===== config.mk =====
export PLATFORM = asap7
export DESIGN_NAME = microwave_timer_ctrl_flat
export DESIGN_NICKNAME = d
export VERILOG_FILES = /design/src/rtl/microwave_timer_ctrl_if.sv /design/src/rtl/microwave_timer_ctrl.sv /design/src/flat_wrapper.sv
export SDC_FILE = /design/constraint.sdc
export NUM_CORES = 1
export LEC_CHECK = 0
export BUFFER_PORTS_ARGS = -buffer_cell BUFx2_ASAP7_75t_R
export CAP_MARGIN = 20
export CORE_MARGIN = 1
export CORE_UTILIZATION = 40
export CORNER = BC
export CTS_BUF_LIST = BUFx4_ASAP7_75t_R BUFx8_ASAP7_75t_R
export CTS_CLUSTER_SIZE = 8
export DETAILED_ROUTE_END_ITERATION = 10
export GPL_ROUTABILITY_DRIVEN = 0
export PLACE_DENSITY = 0.6
export SETUP_SLACK_MARGIN = 15.0
export SYNTH_ARGS = -nofsm -noshare
export SYNTH_HDL_FRONTEND = slang
export SYNTH_SLANG_ARGS = --single-unit

===== constraint.sdc =====
# times in ps, capacitances in fF
create_clock -name clk -period 180 [get_ports clk]
set_input_delay 36 -clock clk [delete_from_list [all_inputs] [get_ports clk]]
set_output_delay 36 -clock clk [all_outputs]
set_load 10 [all_outputs]

===== src/rtl/microwave_timer_ctrl_if.sv =====
// Signal bundle between the microwave timer controller and its keypad/door/counter-chain surroundings.
// The slave side is the controller; the master side drives keypad, door and chain-status inputs.
interface microwave_timer_ctrl_if;
    logic       digits_valid;
    logic       start;
    logic       stop;
    logic       door_closed;
    logic       cnt_zero;
    logic       cnt_loadn;
    logic       cnt_clrn;
    logic       cnt_en;
    logic       mag_on;
    logic       light_on;
    logic       beep;
    logic [2:0] state;

    modport master (
        output digits_valid, start, stop, door_closed, cnt_zero,
        input  cnt_loadn, cnt_clrn, cnt_en, mag_on, light_on, beep, state
    );

    modport slave (
        input  digits_valid, start, stop, door_closed, cnt_zero,
        output cnt_loadn, cnt_clrn, cnt_en, mag_on, light_on, beep, state
    );
endinterface


===== src/rtl/microwave_timer_ctrl.sv =====
// Microwave cook-timer sequencer: loads/clears the mm:ss counter chain, makes the one-second count enable
// and drives magnetron, light and beeper. Define MWTC_PAUSE_TIMEOUT_EN to auto-cancel an over-long pause.
module microwave_timer_ctrl #(
    parameter int TICK_DIV      = 100,
    parameter int BEEP_TICKS    = 3,
    parameter int PAUSE_TIMEOUT = 600
) (
    input  logic                  clk,
    input  logic                  clr,
    microwave_timer_ctrl_if.slave bus
);
    localparam int PW = $clog2(TICK_DIV);
    localparam int BW = (BEEP_TICKS > 1) ? $clog2(BEEP_TICKS) : 1;
    localparam logic [PW-1:0] PRESC_LAST = PW'(TICK_DIV - 1);
    localparam logic [BW-1:0] BEEP_LAST  = BW'(BEEP_TICKS - 1);

    typedef enum logic [2:0] {
        S_IDLE   = 3'd0,
        S_LOADED = 3'd1,
        S_COOK   = 3'd2,
        S_PAUSE  = 3'd3,
        S_DONE   = 3'd4
    } state_t;

    state_t        state_q, state_d;
    logic [PW-1:0] presc_q, presc_d;
    logic [BW-1:0] beep_cnt_q, beep_cnt_d;
    logic          cnt_loadn_q, cnt_loadn_d;
    logic          cnt_clrn_q, cnt_clrn_d;
    logic          cnt_en_q, cnt_en_d;
    logic          mag_on_q, mag_on_d;
    logic          light_on_q, light_on_d;
    logic          beep_q, beep_d;
    logic          tick;

`ifdef MWTC_PAUSE_TIMEOUT_EN
    localparam int PCW = $clog2(PAUSE_TIMEOUT + 1);
    localparam logic [PCW-1:0] PAUSE_LIMIT = PCW'(PAUSE_TIMEOUT);
    logic [PCW-1:0] pause_cnt_q, pause_cnt_d, pause_cnt_inc;
    assign pause_cnt_inc = pause_cnt_q + PCW'(1);
`else
    logic unused_pause_cfg;
    assign unused_pause_cfg = (PAUSE_TIMEOUT > 0);
`endif

    assign tick = (presc_q == PRESC_LAST);

    always_comb begin
        state_d     = state_q;
        presc_d     = presc_q;
        beep_cnt_d  = beep_cnt_q;
        cnt_loadn_d = 1'b1;
        cnt_clrn_d  = 1'b1;
        cnt_en_d    = 1'b0;
`ifdef MWTC_PAUSE_TIMEOUT_EN
        pause_cnt_d = '0;
`endif
        case (state_q)
            S_IDLE: begin
                if (bus.digits_valid && !bus.stop) begin
                    state_d     = S_LOADED;
                    cnt_loadn_d = 1'b0;
                end
            end
            S_LOADED: begin
                if (bus.stop) begin
                    state_d    = S_IDLE;
                    cnt_clrn_d = 1'b0;
                end else if (bus.digits_valid) begin
                    cnt_loadn_d = 1'b0;
                end else if (bus.start && bus.door_closed && !bus.cnt_zero) begin
                    state_d = S_COOK;
                    presc_d = '0;
                end
            end
            S_COOK: begin
                // Zero check comes first so the chain never gets a decrement at 00:00.
                if (bus.cnt_zero) begin
                    state_d    = S_DONE;
                    presc_d    = '0;
                    beep_cnt_d = '0;
                end else if (!bus.door_closed || bus.stop) begin
                    state_d = S_PAUSE;
                end else begin
                    presc_d  = tick ? '0 : presc_q + PW'(1);
                    cnt_en_d = tick;
                end
            end
            S_PAUSE: begin
                if (bus.stop) begin
                    state_d    = S_IDLE;
                    cnt_clrn_d = 1'b0;
                end else if (bus.start && bus.door_closed) begin
                    state_d = S_COOK;
                end
`ifdef MWTC_PAUSE_TIMEOUT_EN
                else if (pause_cnt_inc == PAUSE_LIMIT) begin
                    state_d    = S_IDLE;
                    cnt_clrn_d = 1'b0;
                end else begin
                    pause_cnt_d = pause_cnt_inc;
                end
`endif
            end
            S_DONE: begin
                if (bus.stop) begin
                    state_d = S_IDLE;
                end else begin
                    presc_d = tick ? '0 : presc_q + PW'(1);
                    if (tick) begin
                        if (beep_cnt_q == BEEP_LAST) begin
                            state_d = S_IDLE;
                        end else begin
                            beep_cnt_d = beep_cnt_q + BW'(1);
                        end
                    end
                end
            end
            default: state_d = S_IDLE;
        endcase

        mag_on_d   = (state_d == S_COOK);
        light_on_d = (state_d == S_COOK) || ((state_d == S_PAUSE) && !bus.door_closed);
        beep_d     = (state_d == S_DONE);
    end

    always_ff @(posedge clk) begin
        if (clr) begin
            state_q     <= S_IDLE;
            presc_q     <= '0;
            beep_cnt_q  <= '0;
            cnt_loadn_q <= 1'b1;
            cnt_clrn_q  <= 1'b0;
            cnt_en_q    <= 1'b0;
            mag_on_q    <= 1'b0;
            light_on_q  <= 1'b0;
            beep_q      <= 1'b0;
        end else begin
            state_q     <= state_d;
            presc_q     <= presc_d;
            beep_cnt_q  <= beep_cnt_d;
            cnt_loadn_q <= cnt_loadn_d;
            cnt_clrn_q  <= cnt_clrn_d;
            cnt_en_q    <= cnt_en_d;
            mag_on_q    <= mag_on_d;
            light_on_q  <= light_on_d;
            beep_q      <= beep_d;
        end
    end

`ifdef MWTC_PAUSE_TIMEOUT_EN
    always_ff @(posedge clk) begin
        if (clr) begin
            pause_cnt_q <= '0;
        end else begin
            pause_cnt_q <= pause_cnt_d;
        end
    end
`endif

    assign bus.cnt_loadn = cnt_loadn_q;
    assign bus.cnt_clrn  = cnt_clrn_q;
    assign bus.cnt_en    = cnt_en_q;
    assign bus.mag_on    = mag_on_q;
    assign bus.light_on  = light_on_q;
    assign bus.beep      = beep_q;
    assign bus.state     = state_q;
endmodule


===== src/flat_wrapper.sv =====
// flat-port wrapper written by rule: the top's interface ports become plain ports
module microwave_timer_ctrl_flat 
#(
    parameter int TICK_DIV      = 100,
    parameter int BEEP_TICKS    = 3,
    parameter int PAUSE_TIMEOUT = 600
)
  (clk, clr, bus_digits_valid, bus_start, bus_stop, bus_door_closed, bus_cnt_zero, bus_cnt_loadn, bus_cnt_clrn, bus_cnt_en, bus_mag_on, bus_light_on, bus_beep, bus_state);
  microwave_timer_ctrl_if bus_i ();
  input  logic clk;
  input  logic clr;
  input wire logic [$bits(bus_i.digits_valid)-1:0] bus_digits_valid;
  input wire logic [$bits(bus_i.start)-1:0] bus_start;
  input wire logic [$bits(bus_i.stop)-1:0] bus_stop;
  input wire logic [$bits(bus_i.door_closed)-1:0] bus_door_closed;
  input wire logic [$bits(bus_i.cnt_zero)-1:0] bus_cnt_zero;
  output wire logic [$bits(bus_i.cnt_loadn)-1:0] bus_cnt_loadn;
  output wire logic [$bits(bus_i.cnt_clrn)-1:0] bus_cnt_clrn;
  output wire logic [$bits(bus_i.cnt_en)-1:0] bus_cnt_en;
  output wire logic [$bits(bus_i.mag_on)-1:0] bus_mag_on;
  output wire logic [$bits(bus_i.light_on)-1:0] bus_light_on;
  output wire logic [$bits(bus_i.beep)-1:0] bus_beep;
  output wire logic [$bits(bus_i.state)-1:0] bus_state;
  assign bus_i.digits_valid = bus_digits_valid;
  assign bus_i.start = bus_start;
  assign bus_i.stop = bus_stop;
  assign bus_i.door_closed = bus_door_closed;
  assign bus_i.cnt_zero = bus_cnt_zero;
  assign bus_cnt_loadn = bus_i.cnt_loadn;
  assign bus_cnt_clrn = bus_i.cnt_clrn;
  assign bus_cnt_en = bus_i.cnt_en;
  assign bus_mag_on = bus_i.mag_on;
  assign bus_light_on = bus_i.light_on;
  assign bus_beep = bus_i.beep;
  assign bus_state = bus_i.state;
  microwave_timer_ctrl #(.TICK_DIV(TICK_DIV), .BEEP_TICKS(BEEP_TICKS), .PAUSE_TIMEOUT(PAUSE_TIMEOUT)) u_core (.clk(clk), .clr(clr), .bus(bus_i));
endmodule

==> results of run 1 <==
[worst max-delay path, cell delays in order, from the launching register on]
cell and delay, ps:
DFFHQNx1 39, OR4x1 28, OR4x1 31, BUFx6f 19, OAI21x1 14, AO21x1 19, AND3x1 18
[what timing repair did]
item / in CTS / in global routing
setup endpoints to repair: 16 / 17
resized for setup: 25 / 2
pin swaps: 11 / 6
setup buffers: 7 / 3
[kinds of logic (layout without fill, tap and decap cells)]
family	after synthesis	count (layout)	synth area share
compound gates	32	32	0.269
buf+inv	31	81	0.134
simple gates	47	47	0.283
flops	17	17	0.305
xor+xnor	1	1	0.00987
[metal layers]
layer / GRT usage / share of wire / vias to the layer above
M6: 0 / 0 / 0
M2: 0.145 / 0.38 / 721
M5: 0.0146 / 0.029 / 0
M4: 0.0242 / 0.10 / 11
M7: 0 / 0 / -
M1: - / - / 557
M3: 0.127 / 0.49 / 87
[path summary, 6_finish.rpt]
kind,from,to,slack [ps],depth (start not counted)
worst min register to register,u_core.presc_q[4],u_core.presc_q[4],56,2
worst max-delay path,u_core.presc_q[1],u_core.bus.mag_on,1,6
worst min-delay path,clr,u_core.bus.state[2],9,2
worst max register to register,u_core.presc_q[1],u_core.bus.mag_on,1,6
[through the flow]
stage / util / hold WS, ps / setup slack (ps) / cell area, um2 / TNS, ps
3_3_place_gp: 0.521 / 49.5 / -11.0 / 20.5 / -62.4
2_1_floorplan: - / 30.7 / -14.8 / 16.3 / -83.8
6_report: 0.582 / 8.52 / 1.49 / 22.8 / 0
5_1_grt: 0.582 / 8.56 / -2.83 / 22.8 / -12.6
4_1_cts: 0.573 / 8.73 / 1.73 / 22.5 / 0
3_5_place_dp: 0.521 / 49.7 / -10.9 / 20.5 / -62.2
[sequential cells by signal (all words and copies together) (netlist names)]
signal and flops:
u_core.bus.cnt_loadn 1, u_core.presc_q 7, u_core.beep_cnt_q 2, u_core.bus.cnt_clrn 1, u_core.bus.state 3, u_core.bus.light_on 1
u_core.bus.mag_on 1, u_core.bus.cnt_en 1
[cell type report]
type	count	area, um2
fill	189	16.4
timing repair buffer	53	5.70
sequential	17	4.97
tap	46	1.34
clock buffer	4	0.408
inverter	24	1.27
multi-input combinational	80	9.14
[cells in the mapped netlist]
master    count
INVx1        20
DFFHQNx1     17
OR4x1         7
AND4x1        6
OA21x2        6
AND3x1        5
NOR2x1        5
OA211x2       5
AND3x2        4
AOI21x1       4
NAND2x1       4
OA31x2        4
AND2x2        3
AO21x1        3
AO31x2        3
BUFx6f        3
OAI21x1       3
OR3x1         3
AND4x2        2
AND5x1        2
AO32x1        2
AOI22x1       2
BUFx2         2
INVx2         2
OR2x2         2
BUFx12f       1
BUFx3         1
INVx5         1
INVx8         1
OR3x2         1
OR3x4         1
OR4x2         1
OR5x1         1
XOR2x2        1
[report_power, final]
group	switching, mW	internal (mW)	leakage (nW)	total (mW)
registers	0.000997	0.143	2.80	0.144
clock network	0.0468	0.0531	0.304	0.0999
logic	0.0195	0.0155	15.6	0.0350
==> flow_metrics.env, run 1 <==
export IMPL_ys_top_cells_by_area="DFFHQNx1, INVx1, OA31x2, OR4x1, AO31x2"
export IMPL_synth_top_area_share=0.305
export IMPL_drv_cap=0
export IMPL_h_tree_depth=1
export IMPL_grt_max_degree=11
export IMPL_grt_pass1_vias=1299
export IMPL_num_vias=1376
export IMPL_post_place_cells=210
export IMPL_die_x_um=8.38
export IMPL_final_cells=224
export IMPL_fmax_mhz=5600
export IMPL_cts_hold_buf=0
export IMPL_rows=23
export IMPL_track_usage=0.0639
export IMPL_post_drt_via_cell_ratio=6.14
export IMPL_p_leak_nw=18.7
export IMPL_nets=186
export IMPL_fp_coreArea_um2=39.2
export IMPL_min_period_over_period=0.992
export IMPL_drive_gt1_frac=0.545
export IMPL_min_period_ps=179
export IMPL_cts_sinks=17
export IMPL_layout_common_cells="BUFx3, INVx1, DFFHQNx1"
export IMPL_grt_first_pass_wirelength_um=567
export IMPL_setup_viol=0
export IMPL_max_slew_margin_rel=0.855
export IMPL_initial_utilization=0.414
export IMPL_hold_viol_final=0
export IMPL_hold_path_class="in2reg"
export IMPL_clock_skew_ps=2.02
export IMPL_m3_length_um=168
export IMPL_ant_nets=0
export IMPL_ys_types=34
export IMPL_syn_area_per_cell_um2=0.127
export IMPL_netlist_area_um2=16.3
export IMPL_cts_tree="built"
export IMPL_dieArea_um2=70.1
export IMPL_crit_type="reg2reg"
export IMPL_first_pass_iters=2
export IMPL_vdd_ir_drop_max_mv=4.40
export IMPL_required_ps=211
export IMPL_synth_seq_area_share=0.305
export IMPL_ys_ff_latch=17
export IMPL_cts_buffers=3
export IMPL_area_delta_synth_final_pct=40.4
export IMPL_synth_warnings=1
export IMPL_routedWlPerCell_um=1.54
export IMPL_crit_arrival_ps=209
export IMPL_synthCells=128
export IMPL_overflow=0
export IMPL_total_power_mw=0.279
export IMPL_max_slew_worst_pin_slew_ps=46.4
export IMPL_clk_path_buf_depth=2
export IMPL_power_density_nw_per_um2=12200
export IMPL_clockRootBuffer="BUFx4"
export IMPL_synth_nets=135
export IMPL_cp_end_kind="register"
export IMPL_wl_m2_um=130
export IMPL_place_hpwl_um=264
export IMPL_yosys_area_top_type="DFFHQNx1"
export IMPL_slew_violations=0
export IMPL_rsz0062_at_grt="true"
export IMPL_drt_initial_drc_count=62
export IMPL_io_buffer_count=15
export IMPL_path_clk_slew_ps=16
export IMPL_n_antenna_cell=0
export IMPL_path_max_fanout=6
export IMPL_crit_path_start_kind="register"
export IMPL_final_common_cell="BUFx3"
export IMPL_num_io_pins=16
export IMPL_wl_m4_um=36
export IMPL_die_h_um=8.38
export IMPL_clk_latency_ps=38
export IMPL_drt_total_wl_um=345
export IMPL_status="finished, final reports clean"
export IMPL_drc_errors=0
Note: power is estimated with default switching activity, not from simulation.
==> run 2: changes to the inputs <==
--- a/config.mk
+++ b/config.mk
@@ -14,7 +14,7 @@
 export CTS_CLUSTER_SIZE = 8
 export DETAILED_ROUTE_END_ITERATION = 10
 export GPL_ROUTABILITY_DRIVEN = 0
-export PLACE_DENSITY = 0.6
+export PLACE_DENSITY = 0.57
 export SETUP_SLACK_MARGIN = 15.0
 export SYNTH_ARGS = -nofsm -noshare
 export SYNTH_HDL_FRONTEND = slang
==> constraint.sdc (replaced) <==
# times in ps, capacitances in fF
create_clock -name clk -period 170 [get_ports clk]
set_input_delay 34 -clock clk [delete_from_list [all_inputs] [get_ports clk]]
set_output_delay 34 -clock clk [all_outputs]
set_load 10 [all_outputs]
==> run 2 against run 1 <==
Maximum frequency about the same. The flow now finishes with violations (setup timing). Utilization increased by 0.30 points. Highest routed layer unchanged. Worst setup slack got worse by 10 ps. Worst hold slack got worse by 1.5 ps. Clock power decreased by 4.4%. Register-to-register slack got worse by 10 ps. Non-clock buffer count increased by 3. Combinational power increased by 8.3%. Via count decreased by 3.7%. Critical path type unchanged. Sequential power increased by 6%.
==> flow_metrics.env, run 2 (same netlist as run 1, synthesis figures left out) <==
export IMPL_status="finished, violations left"
export IMPL_violations="setup timing"
export IMPL_clock_skew_ps=1.58
export IMPL_total_power_mw=0.286
export IMPL_largest_reg_flops=7
export IMPL_n_antenna_cell=0
export IMPL_fmax_mhz=5600
export IMPL_crit_path_start_kind="register"
export IMPL_post_place_cells=217
export IMPL_cp_slowest_stage_delay_ps=51
export IMPL_final_cell_area_um2=22.9
export IMPL_crit_arrival_ps=210
export IMPL_area_delta_synth_final_pct=41.2
export IMPL_max_slew_worst_pin_slew_ps=46.3
export IMPL_track_usage=0.0643
export IMPL_cp_end_kind="register"
export IMPL_hold_viol_final=0
export IMPL_rsz0062_at_grt="true"
export IMPL_clockRootBuffer="BUFx4"
export IMPL_dpl_instance_area_um2=21.1
export IMPL_rows=23
export IMPL_routedWlPerCell_um=1.50
export IMPL_place_hpwl_um=273
export IMPL_largest_register="u_core.presc_q"
export IMPL_post_drt_via_cell_ratio=5.84
export IMPL_clk_path_buf_depth=2
export IMPL_min_period_ps=179
export IMPL_overflow=0
export IMPL_cts_tree="built"
export IMPL_p_leak_nw=18.6
export IMPL_min_period_over_period=1.05
export IMPL_slowest_stage="DFFHQNx2"
export IMPL_setup_viol=13
export IMPL_cts_sinks=17
export IMPL_ant_nets=0
export IMPL_num_io_pins=16
export IMPL_vdd_ir_drop_max_mv=5.16
export IMPL_clk_latency_ps=38
export IMPL_whs_ps=7.03
export IMPL_cts_buffers=3
export IMPL_initial_utilization=0.414
export IMPL_path_clk_slew_ps=16
export IMPL_slew_violations=0
export IMPL_power_density_nw_per_um2=12500
export IMPL_die_h_um=8.38
export IMPL_timing_final_ws_setup_ps=-8.57
export IMPL_grt_pass1_vias=1289
export IMPL_final_common_cell="BUFx3"
export IMPL_required_ps=201
export IMPL_first_pass_iters=2
export IMPL_h_tree_depth=1
export IMPL_fp_coreArea_um2=39.2
export IMPL_num_vias=1325
export IMPL_drv_cap=0
export IMPL_die_x_um=8.38
export IMPL_pre_cts_ws_ps=-18.6
export IMPL_critPathTopFamily="flip-flops"
export IMPL_path_cells="BUFx3, AND3x2, AOI22x1, BUFx3, AO31x2, AND3x2"
export IMPL_io_buffer_count=15
export IMPL_drive_gt1_frac=0.558
export IMPL_hold_path_class="in2reg"
export IMPL_crit_type="reg2reg"
export IMPL_fin_util=0.585
export IMPL_cts_hold_buf=0
export IMPL_final_cells=227
export IMPL_drt_total_wl_um=341
export IMPL_path_max_fanout=9
export IMPL_tns_ps=-62.5
export IMPL_grt_first_pass_wirelength_um=567
export IMPL_drc_errors=0
export IMPL_max_slew_margin_rel=0.855
export IMPL_nets=189
export IMPL_layout_common_cells="BUFx3, INVx1, DFFHQNx1"
export IMPL_dieArea_um2=70.1
export IMPL_drt_initial_drc_count=20
export IMPL_cp_buffers_inverters=2
export IMPL_grt_max_degree=11
## run 2: where the power goes
group          internal (mW)  leakage, nW  switching [mW]
clock network         0.0443        0.261          0.0512
logic                 0.0171         15.6          0.0208
registers              0.152         2.80        0.000919
## run 2: area by class of cell
class / instances / area [um2]
fill: 196 / 16.3
multi-input combinational: 80 / 9.16
timing repair buffer: 56 / 5.85
sequential: 17 / 4.97
tap: 46 / 1.34
inverter: 24 / 1.27
clock buffer: 3 / 0.306
clock inverter: 1 / 0.0583
## run 2: worst paths after layout
check / cells past startpoint / slack (ps) / start / endpoint
max reg2reg: 6 / -9 / u_core.bus.state[0] / u_core.presc_q[2]
min reg2reg: 2 / 56 / u_core.presc_q[4] / u_core.presc_q[4]
min: 2 / 7 / clr / u_core.bus.state[2]
max: 6 / -9 / u_core.bus.state[0] / u_core.presc_q[2]
## run 2: routing by layer
| metal | vias up | track usage | routed length [um] |
|---|---|---|---|
| M1 | 563 | - | - |
| M5 | 0 | 0.0140 | 9 |
| M2 | 693 | 0.143 | 137 |
| M6 | 0 | 0 | 0 |
| M3 | 57 | 0.134 | 171 |
| M4 | 12 | 0.0194 | 23 |
| M7 | - | 0 | 0 |
## run 2: what timing repair did
item / CTS / global route
pin swaps: 10 / 5
gates resized for setup: 22 / 3
setup endpoints to repair: 19 / 19
setup buffers: 5 / 1
